<file path="src/rtl/arith_pkg.sv">
// rtl/arith_pkg.sv - shared constants for the multi-cycle arithmetic unit
package arith_pkg;

  typedef enum logic [1:0] {
    ST_IDLE = 2'd0,
    ST_CALC = 2'd1,
    ST_DONE = 2'd2
  } div_state_e;

  // Step counter width; a counter of $clog2(W) bits reaches W-1 exactly.
  function automatic int cnt_bits(input int w);
    return (w < 2) ? 1 : $clog2(w);
  endfunction

endpackage

</file>
<file path="src/rtl/div_control.sv">
// rtl/div_control.sv - IDLE/CALC/DONE sequencer and step counter for cyc_div
module div_control
  import arith_pkg::*;
#(
  parameter int W = 4
) (
  input  logic clk,
  input  logic rst_n,
  input  logic load,
  output logic load_out,
  output logic calc,
  output logic valid
);

  localparam int CW = cnt_bits(W);

  div_state_e    state;
  div_state_e    state_nxt;
  logic [CW-1:0] cnt;
  logic          last_step;

  assign last_step = (cnt == CW'(W - 1));

  always_ff @(posedge clk or negedge rst_n) begin
    if (!rst_n) begin
      state <= ST_IDLE;
      cnt   <= '0;
    end else begin
      state <= state_nxt;
      if (load)
        cnt <= '0;
      else if (state == ST_CALC)
        cnt <= cnt + 1'b1;
    end
  end

  // A load wins over everything, including an in-flight division.
  always_comb begin
    state_nxt = state;
    if (load) begin
      state_nxt = ST_CALC;
    end else begin
      case (state)
        ST_CALC: if (last_step) state_nxt = ST_DONE;
        ST_DONE: state_nxt = ST_DONE;
        default: state_nxt = ST_IDLE;
      endcase
    end
  end

  always_comb begin
    load_out = load;
    calc     = (state == ST_CALC) && !load;
    valid    = (state == ST_DONE);
  end

endmodule

</file>
<file path="src/rtl/prop_adder.sv">
// rtl/prop_adder.sv - ripple carry adder built from propagate/generate terms
module prop_adder #(
  parameter int N = 5
) (
  input  logic [N-1:0] a,
  input  logic [N-1:0] b,
  input  logic         cin,
  output logic [N-1:0] sum,
  output logic         cout
);

  logic [N:0]   carry;
  logic [N-1:0] p;
  logic [N-1:0] g;

  assign carry[0] = cin;
  assign p        = a ^ b;
  assign g        = a & b;

  for (genvar i = 0; i < N; i++) begin : g_bit
    assign sum[i]     = p[i] ^ carry[i];
    assign carry[i+1] = g[i] | (p[i] & carry[i]);
  end

  assign cout = carry[N];

endmodule

</file>
<file path="src/rtl/cyc_div.sv">
// rtl/cyc_div.sv - W-cycle unsigned restoring divider, one shift-subtract per clock
module cyc_div
  import arith_pkg::*;
#(
  parameter int W = 4
) (
  input  logic         clk,
  input  logic         rst_n,
  input  logic         load,
  input  logic [W-1:0] a,
  input  logic [W-1:0] b,
  output logic [W-1:0] q,
  output logic [W-1:0] r,
  output logic         valid,
  output logic         div_by_zero
);

  logic         load_out;
  logic         calc;
  logic [W-1:0] q_reg;
  logic [W-1:0] r_reg;
  logic [W-1:0] dvs_reg;
  logic         dz_reg;
  logic [W:0]   t;
  logic [W:0]   diff;
  logic         no_borrow;
  logic         unused_diff_msb;

  div_control #(.W(W)) u_ctrl (
    .clk      (clk),
    .rst_n    (rst_n),
    .load     (load),
    .load_out (load_out),
    .calc     (calc),
    .valid    (valid)
  );

  assign t = {r_reg, q_reg[W-1]};

  // Subtract by adding the inverted divisor plus one; carry-out means t >= divisor.
  prop_adder #(.N(W + 1)) u_sub (
    .a    (t),
    .b    (~{1'b0, dvs_reg}),
    .cin  (1'b1),
    .sum  (diff),
    .cout (no_borrow)
  );

  assign unused_diff_msb = diff[W];

  always_ff @(posedge clk or negedge rst_n) begin
    if (!rst_n) begin
      q_reg   <= '0;
      r_reg   <= '0;
      dvs_reg <= '0;
      dz_reg  <= 1'b0;
    end else if (load_out) begin
      q_reg   <= a;
      r_reg   <= '0;
      dvs_reg <= b;
      dz_reg  <= (b == '0);
    end else if (calc) begin
      q_reg <= {q_reg[W-2:0], no_borrow};
      r_reg <= no_borrow ? diff[W-1:0] : t[W-1:0];
    end
  end

  assign q           = q_reg;
  assign r           = r_reg;
  assign div_by_zero = dz_reg;

endmodule

</file>
<file path="config.mk">
export PLATFORM = asap7
export DESIGN_NAME = cyc_div
export DESIGN_NICKNAME = d
export VERILOG_FILES = /design/src/rtl/arith_pkg.sv /design/src/rtl/div_control.sv /design/src/rtl/prop_adder.sv /design/src/rtl/cyc_div.sv
export SDC_FILE = /design/constraint.sdc
export NUM_CORES = 1
export LEC_CHECK = 0
export BUFFER_PORTS_ARGS = -buffer_cell BUFx4_ASAP7_75t_R
export CAP_MARGIN = 30
export CORE_UTILIZATION = 40
export CORNER = TC
export DETAILED_ROUTE_END_ITERATION = 8
export PLACE_DENSITY_LB_ADDON = 0.05
export SLEW_MARGIN = 5
export SYNTH_ARGS = -nofsm -noshare
export SYNTH_HDL_FRONTEND = slang
export SYNTH_SLANG_ARGS = --single-unit
</file>
<file path="constraint.sdc">
# times in ps, capacitances in fF
create_clock -name clk -period 275 [get_ports clk]
set_input_delay 0 -clock clk [delete_from_list [all_inputs] [get_ports clk]]
set_output_delay 0 -clock clk [all_outputs]
set_load 5 [all_outputs]
</file>
Yosys cells after proc, flatten, opt, wreduce, memory -nomap -nowiden
Cells that the tools add are included.
{ "totals": {"register_bits": 17, "output_inout_bits": 10, "elab_cells": 42, "in_bits": 11} }
{ "op_classes": {"n_addsub": 1, "reduce_logical": 5, "n_eq_ne": 4, "muxes": 10, "n_bitwise": 16} }
{ "ops": {"columns": ["operator", "count"], "rows": [
  ["$mux W4", 5],
  ["$mux W2", 4],
  ["$and A5 B5 Y5", 1],
  ["$not A4 Y5", 1],
  ["$or A1 B1 Y1", 5],
  ["$xor A5 B5 Y5", 1],
  ["$and A1 B1 Y1", 4],
  ["$eq A2 B2 Y1 const B", 2],
  ["$logic_not A4 Y1", 1],
  ["$pmux W2 S2", 1],
  ["$reduce_bool A2 Y1", 2],
  ["$ne A3 B2 Y1 const B", 1],
  ["$xor A1 B1 Y1", 3],
  ["$add A2 B1 Y2 const B", 1],
  ["$eq A2 B1 Y1 const B", 1],
  ["$logic_and A1 B1 Y1", 1],
  ["$logic_not A1 Y1", 1],
  ["$not A1 Y1", 1]
]} }

Depth between registers and ports, before layout
Gate-level depths: netlist (run 1).
{ "depth": {"ltp_word": 14, "depth_mapped": 9, "ltp_nobuf": 9} }

Modules after synthesis
Synthesis (run 1) repeated with hierarchy kept, for this count alone.
{ "unflattened": {"hier_cells": 102, "hier_area_um2": 14.624} }
{ "by_module_without_submodules": {"columns": ["module", "n_inst", "cells_each", "area_per_inst_um2", "seq_area_each_um2"], "rows": [
  ["cyc_div", 1, 64, 9.812, 4.928],
  ["div_control", 1, 23, 3.062, 1.516],
  ["prop_adder", 1, 15, 1.750, 0.000]
]} }

Worst setup path before layout (run 1)
OpenSTA, ideal clock, no wires.
{ "synth_timing": {"path_type": "register to register", "start": "reg r_reg[0], in the netlist r[0]", "end": "reg r_reg[0], in the netlist r[0]", "arrival_time_ps": 304.7, "setup_slack_ps": -48.2, "required_ps": 256.5, "setup_ps": 18.5, "path_stages_with_launch": 9, "path_buffers": 0, "synth_period_minus_slack_ps": 323.2, "cell_sequence": "DFFASRHQNx1 INVx1 FAx1 INVx1 FAx1 NAND3x1 OA31x2 AND5x1 OR4x2"} }
{ "synth_between": {"elab_chain_len": 12, "elab_cells_between_ends": 13, "cone_classes": "mux (3); bitwise (10)"} }
{ "synth_lines": {"columns": ["item", "line_no", "rtl"], "rows": [
  ["from (decl)", "cyc_div.sv:21", "logic [W-1:0] r_reg;"],
  ["from (signal assigned)", "cyc_div.sv:64", "r_reg <= no_borrow ? diff[W-1:0] : t[W-1:0];"],
  ["$xor A5 B5 Y5", "prop_adder.sv:17", "assign p = a ^ b;"],
  ["$and A1 B1 Y1", "prop_adder.sv:22", "assign carry[i+1] = g[i] | (p[i] & carry[i]);"],
  ["$or A1 B1 Y1 (*)", "prop_adder.sv:22", null],
  ["$and A1 B1 Y1 (*)", "prop_adder.sv:22", null],
  ["$or A1 B1 Y1 (*)", "prop_adder.sv:22", null],
  ["$and A1 B1 Y1 (*)", "prop_adder.sv:22", null],
  ["$or A1 B1 Y1 (*)", "prop_adder.sv:22", null],
  ["$and A1 B1 Y1 (*)", "prop_adder.sv:22", null],
  ["$or A1 B1 Y1 (*)", "prop_adder.sv:22", null],
  ["$mux W4 (*)", "cyc_div.sv:64", null],
  ["$mux W4 (*)", "cyc_div.sv:62", "end else if (calc) begin"],
  ["$mux W4 (*)", "cyc_div.sv:57", "end else if (load_out) begin"]
]} }
Mark *: on every way between the ends. The rest lies on a longest branch, timed or not. The select of a mux whose other input is x is not followed.
A chain may end at the register's enable or synchronous reset.

Worst setup path after layout (run 1)
{ "layout_timing": {"start": "reg dvs_reg[0]", "end": "reg r_reg[3], in the netlist r[3]"} }
{ "layout_between": {"elab_chain_len": 14, "elab_cells_between_ends": 16, "cone_classes": "mux (3); bitwise (13)"} }
{ "layout_lines": {"columns": ["item", "line_no", "rtl"], "rows": [
  ["from (decl)", "cyc_div.sv:22", "logic [W-1:0] dvs_reg;"],
  ["from (signal assigned)", "cyc_div.sv:55", "dvs_reg <= '0;"],
  ["from (signal assigned)", "cyc_div.sv:60", "dvs_reg <= b;"],
  ["$not A4 Y5 (*)", "cyc_div.sv:43", ".b (~{1'b0, dvs_reg}),"],
  ["$and A5 B5 Y5 / $xor A5 B5 Y5 (equally long branches)", "prop_adder.sv:18, prop_adder.sv:17", null],
  ["$or A1 B1 Y1 (*)", "prop_adder.sv:22", null],
  ["$and A1 B1 Y1 (*)", "prop_adder.sv:22", null],
  ["$or A1 B1 Y1 (*)", "prop_adder.sv:22", null],
  ["$and A1 B1 Y1 (*)", "prop_adder.sv:22", null],
  ["$or A1 B1 Y1 (*)", "prop_adder.sv:22", null],
  ["$and A1 B1 Y1", "prop_adder.sv:22", null],
  ["$or A1 B1 Y1", "prop_adder.sv:22", null],
  ["$and A1 B1 Y1", "prop_adder.sv:22", null],
  ["$or A1 B1 Y1", "prop_adder.sv:22", null],
  ["$mux W4 (*)", "cyc_div.sv:64", null],
  ["$mux W4 (*)", "cyc_div.sv:62", null],
  ["$mux W4 (*)", "cyc_div.sv:57", null]
]} }
Marked as above.

==> qor.csv, run 1 <==
metric;value;unit
status;finished, violations left;
violations;negative setup slack;
avgSynthCellArea;0.140;um^2
synth_cell_types;30;
synth_top_flop_cell;DFFASRHQNx1;
crit_type;flop to flop;
power_density;14000;mW/mm^2
synth_xor_area_frac;0.0109;
vias;1117;
leakagePower;14.7;nW
n_antenna_cell;0;
synth_top_cell_by_area;DFFASRHQNx1;
fin_util;0.583;
synth_top_area_frac;0.440;
via_per_inst;5.27;
seq_area;6.44;um^2
io_buffer_count;20;
cts_root_buf;BUFx2;
max-cap-violations;0;
synth-seq-cells;17;
multi_input_area;6.82;um^2
first_global_vias;1124;
yosys.area_share.simple;0.252;
start_util;0.412;
fin_skew;3.90;ps
dp_hpwl;199;um
initialDrtViolationCount;11;
syn_area;14.7;um^2
yosys_warnings;1;
cts_buffers;3;
tightest_slew;96.7;ps
die_h;8.05;um
nNetsFinal;182;
rows;22;
first_pass_iters;4;
rsz0062_at_grt;yes;
critPathLaunchType;flop;
die_x;8.05;um
cts_resized;0;
fin_setup_tns;-223;ps
cp.required;304;ps
clk_latency;46;ps
clock.fmax;3.10;GHz
min_period;322;ps
grt_max_degree;18;
finalWirelength;284;um
grt_pass1_wl;491;um
htree_levels;1;
drive_gt1_frac;0.429;
gp_congestion;0.487;
finalWorstSetupSlack;-47.2;ps
synth_comb_area_leader;simple AND/OR/NAND/NOR gates;
finalMaxSlewViolations;0;
grt_remaining_overflow;0;
cts_sinks;17;
ys_top_cells_by_count;DFFASRHQNx1, INVx1, AND3x1, AO21x1, AND2x2;
setup_viol;5;
seq_area_frac_synth;0.440;
cts_tree;done;
drtAntennaViolNets;0;
wire_per_inst;1.34;um
final_hold_viol_count;0;
die_area;64.8;um^2
synthAdderAreaFrac;0.0279;
num_io_pins;21;
synth.area.top_cells;DFFASRHQNx1, AND3x1, AO21x1;
crit_arrival;352;ps
ff2ff_setup_slack;-47;ps
async_reset_ff_frac;1.00;
path_max_fanout;5;
critPathCaptureType;flop;
syn2layout_area_growth;41.7;%
hp-class;primary input to asynchronous set/reset pin;
clk_path_buf_depth;2;
period_share;1.17;
core;35.6;um^2
synth.most_common_cell;DFFASRHQNx1;
peakVddDrop;3300;uV
synth_compound_gate_area_share;0.175;
p_total;0.291;mW
nFillCells;199;
clk_pin_slew;32;ps
syn_inst;105;
relSlewSlack;0.698;
drc_errors;0;
track_usage;0.0590;
[placed cells by master (no fill, tap or decap), drive strengths merged, types with 2 or more instances in the layout]
cell,Yosys,layout
AO221,2,2
NOR2,7,7
AND4,2,2
OA21,2,2
INV,17,17
AOI21,4,4
FA,2,2
NAND2,6,6
DFFASRHQN,17,17
OR3,2,2
TIEHI,1,17
AND3,9,9
OR2,2,2
AND2,8,8
AO21,9,9
BUF,5,52
[metal layers]
layer / wire length, um / vias to the layer above / track usage
M3: 137 / 50 / 0.112
M4: 18 / 13 / 0.0195
M1: - / 450 / -
M7: 0 / - / 0
M5: 11 / 0 / 0.0251
M6: 0 / 0 / 0
M2: 116 / 604 / 0.133
[cell families (layout without fill, tap and decap cells)]
| group | Yosys count | after routing |
|---|---|---|
| AO/OA/AOI/OAI | 22 | 22 |
| AND/OR/NAND/NOR | 40 | 40 |
| XOR/XNOR | 1 | 1 |
| adder cells (fa/ha/maj) | 2 | 2 |
| other | 1 | 17 |
| buffers and inverters | 22 | 69 |
| flip-flops | 17 | 17 |
[path summary, 6_finish.rpt]
kind | startpoint | to | cells after the start
max in group asynchronous | rst_n | u_ctrl.state[0]$_DFFE_PN0P_ | 4
hold / removal | rst_n | r[1]$_DFFE_PN0P_ | 4
min in group clk | load | u_ctrl.state[0]$_DFFE_PN0P_ | 3
setup / recovery | dvs_reg[0]$_DFFE_PN0P_ | r[3]$_DFFE_PN0P_ | 9
setup reg to reg | dvs_reg[0]$_DFFE_PN0P_ | r[3]$_DFFE_PN0P_ | 9
hold reg to reg | div_by_zero$_DFFE_PN0P_ | div_by_zero$_DFFE_PN0P_ | 2
[worst max-delay path: stages (launching register included)]
cell	delay, ps
DFFASRHQNx1	67
INVx1	19
NAND2x1	14
FAx1	22
INVx1	18
FAx1	52
BUFx3	34
XNOR2x2	37
OR3x1	30
AOI21x1	13
[repair_timing]
item                                   in CTS  in global routing
pin swaps                                   0                  3
setup endpoints to repair                   5                  5
endpoints found under the hold margin      28                  0
hold buffers                               19                  0
setup buffers                               1                  2
[per-stage QoR]
| step | setup WS (ps) | instance area, um^2 | hold WS, ps | std cells |
|---|---|---|---|---|
| global placement | -35.8 | 18.7 | 8.92 | 186 |
| global route | -58.2 | 20.8 | 6.68 | 212 |
| floorplan | -36.9 | 15.4 | -21.2 | 121 |
| finish | -47.2 | 20.8 | 8.40 | 212 |
| CTS | -49.7 | 20.6 | 5.99 | 210 |
| detailed placement | -44.9 | 18.7 | 9.02 | 186 |
[power by group]
group / leakage [nW] / total, mW / internal, mW / switching, mW
clock: 0.512 / 0.0512 / 0.0265 / 0.0247
combinational: 11.3 / 0.149 / 0.0759 / 0.0727
sequential: 2.82 / 0.0912 / 0.0750 / 0.0162
total: 14.7 / 0.291 / 0.177 / 0.114
[cell type report]
type | count | share of cell area
Tie cell | 17 | 0.0358
Sequential cell | 17 | 0.310
Tap cell | 44 | 0.0618
Inverter | 17 | 0.0400
Timing Repair Buffer | 48 | 0.203
Clock buffer | 4 | 0.0204
Multi-Input combinational cell | 65 | 0.329
No activity file was read; power rests on OpenSTA's default activity.
==> inputs of run 2 (changes only) <==
--- a/config.mk
+++ b/config.mk
@@ -7,7 +7,7 @@
 export LEC_CHECK = 0
 export BUFFER_PORTS_ARGS = -buffer_cell BUFx4_ASAP7_75t_R
 export CAP_MARGIN = 30
-export CORE_UTILIZATION = 40
+export CORE_UTILIZATION = 48
 export CORNER = TC
 export DETAILED_ROUTE_END_ITERATION = 8
 export PLACE_DENSITY_LB_ADDON = 0.05
==> run 2 against run 1 <==
  * The run still ends with negative setup slack unresolved
  * Total power fell by 1.2%
  * Worst hold slack got worse by 0.59 ps
  * Via count rose by 0.72%
  * Die area fell by 13%
  * Critical path depth did not move
  * Core utilization rose by 12 points
  * First-iteration DRC count did not move
  * Critical path type unchanged
  * Critical endpoint is now r[0]$_DFFE_PN0P_
  * Largest cell class unchanged
  * Largest power group unchanged
==> qor.csv, run 2 (synthesized netlist as in run 1, its figures left out) <==
metric;value;unit
status;finished, violations left;
violations;negative setup slack;
leakagePower;14.6;nW
die_area;56.6;um^2
core;29.5;um^2
first_global_vias;1076;
grt_pass1_wl;462;um
track_usage;0.0621;
fin_skew;4.68;ps
drive_gt1_frac;0.429;
final_hold_viol_count;0;
r2r_cells;9;
cts_sinks;17;
finalWirelength;276;um
cts_tree;done;
drc_errors;0;
syn2layout_area_growth;40.9;%
finalWorstSetupSlack;-44.6;ps
min_period;320;ps
htree_levels;1;
crit_slowest_cell;DFFASRHQNx1;
die_x;7.53;um
clock.fmax;3.13;GHz
clk_path_buf_depth;2;
critPathLaunchType;flop;
die_h;7.53;um
max-cap-violations;0;
dp_hpwl;195;um
relSlewSlack;0.687;
first_pass_iters;2;
nFillCells;157;
gp_congestion;0.497;
m4_length;25;um
num_io_pins;21;
nNetsFinal;182;
grt_max_degree;18;
initialDrtViolationCount;11;
stdcell_count;208;
clk_pin_slew;33;ps
rows;20;
period_share;1.16;
p_total;0.287;mW
setup_viol;5;
finalMaxSlewViolations;0;
cp.required;306;ps
cts_root_buf;BUFx2;
ff2ff_setup_slack;-45;ps
hp-class;primary input to asynchronous set/reset pin;
vias;1125;
reg2reg_to;r[0]$_DFFE_PN0P_;
io_buffer_count;20;
drtAntennaViolNets;0;
n_antenna_cell;0;
rsz0062_at_grt;yes;
cts_buffers;3;
crit_type;flop to flop;
critPathCaptureType;flop;
start_util;0.498;
path_max_fanout;5;
r2r-start;dvs_reg[0]$_DFFE_PN0P_;
wire_per_inst;1.33;um
grt_remaining_overflow;0;
power_density;13900;mW/mm^2
crit_arrival;351;ps
layout_commonest_cell;BUFx2;
slowest_delay;65;ps
final_cell_mix;BUFx2, BUFx4, DFFASRHQNx1, TIEHIx1, INVx1;
tightest_slew;100;ps
wl_m3;141;um
clk_latency;46;ps
whs;7.82;ps
fin_setup_tns;-191;ps
via_per_inst;5.41;
m2Wirelength;102;um
peakVddDrop;6750;uV
cp_cell_sequence;INVx1, NAND2x1, FAx1, INVx1, FAx1, AND3x1, AO31x2, AND4x1, OR4x2;
placed_cells;181;
## run 2: cell counts in the layout (fill, tap and decap cells not counted)
No cell type changed its count.
## run 2: repair_timing
action	CTS	global route
gates resized for setup	0	0
endpoints found under the hold margin	28	0
endpoints found under the setup margin	5	5
hold buffers	19	0
setup buffers	2	2
## run 2: routing by layer
layer / GRT usage / up-vias / part of all wire
M1: - / 450 / -
M2: 0.133 / 608 / 0.37
M3: 0.128 / 56 / 0.51
M4: 0.0244 / 11 / 0.091
M5: 0.0184 / 0 / 0.025
M6: 0 / 0 / 0
M7: 0 / - / 0
## run 2: power by group
group	leakage [nW]	internal, mW	switching [mW]
combinational	11.3	0.0731	0.0715
clock	0.512	0.0265	0.0244
sequential	2.82	0.0750	0.0170
total	14.6	0.175	0.113
## run 2: critical path, delay by kind of cell, from the launching register on
| kind | cells | cell delay [ps] |
|---|---|---|
| compound gates | 1 | 30 |
| buf+inv | 2 | 36 |
| simple gates | 4 | 99 |
| flops | 1 | 65 |
| fa+ha+maj | 2 | 75 |
## run 2: per-stage QoR
stage / setup WS (ps) / cell area, um^2 / util
2_1_floorplan: -36.9 / 15.4 / -
4_1_cts: -44.6 / 20.5 / 0.695
6_report: -44.6 / 20.6 / 0.701
3_3_place_gp: -34.2 / 18.5 / 0.628
5_1_grt: -53.9 / 20.6 / 0.701
3_5_place_dp: -42.3 / 18.5 / 0.628
## run 2: cell type report
type                    instances  area (um^2)  area share
multi-input cells              65         6.82       0.331
flip-flops and latches         17         6.44       0.312
well taps                      40         1.17      0.0565
clock buffers                   4        0.423      0.0205
tie cells                      17        0.744      0.0360
inverters                      17        0.831      0.0403
repair buffers                 48         4.21       0.204
## run 2: how the worst max path moves through the flow
| stage | start | end | slack [ps] |
|---|---|---|---|
| finish | dvs_reg[0]$_DFFE_PN0P_ | r[0]$_DFFE_PN0P_ | -45 |
| global route | dvs_reg[0]$_DFFE_PN0P_ | r[0]$_DFFE_PN0P_ | -54 |
| detailed placement | dvs_reg[0]$_DFFE_PN0P_ | r[1]$_DFFE_PN0P_ | -42 |
| CTS | dvs_reg[0]$_DFFE_PN0P_ | r[0]$_DFFE_PN0P_ | -45 |
| global placement | dvs_reg[0]$_DFFE_PN0P_ | r[1]$_DFFE_PN0P_ | -34 |
| floorplan | q[3]$_DFFE_PN0P_ | r[0]$_DFFE_PN0P_ | -37 |
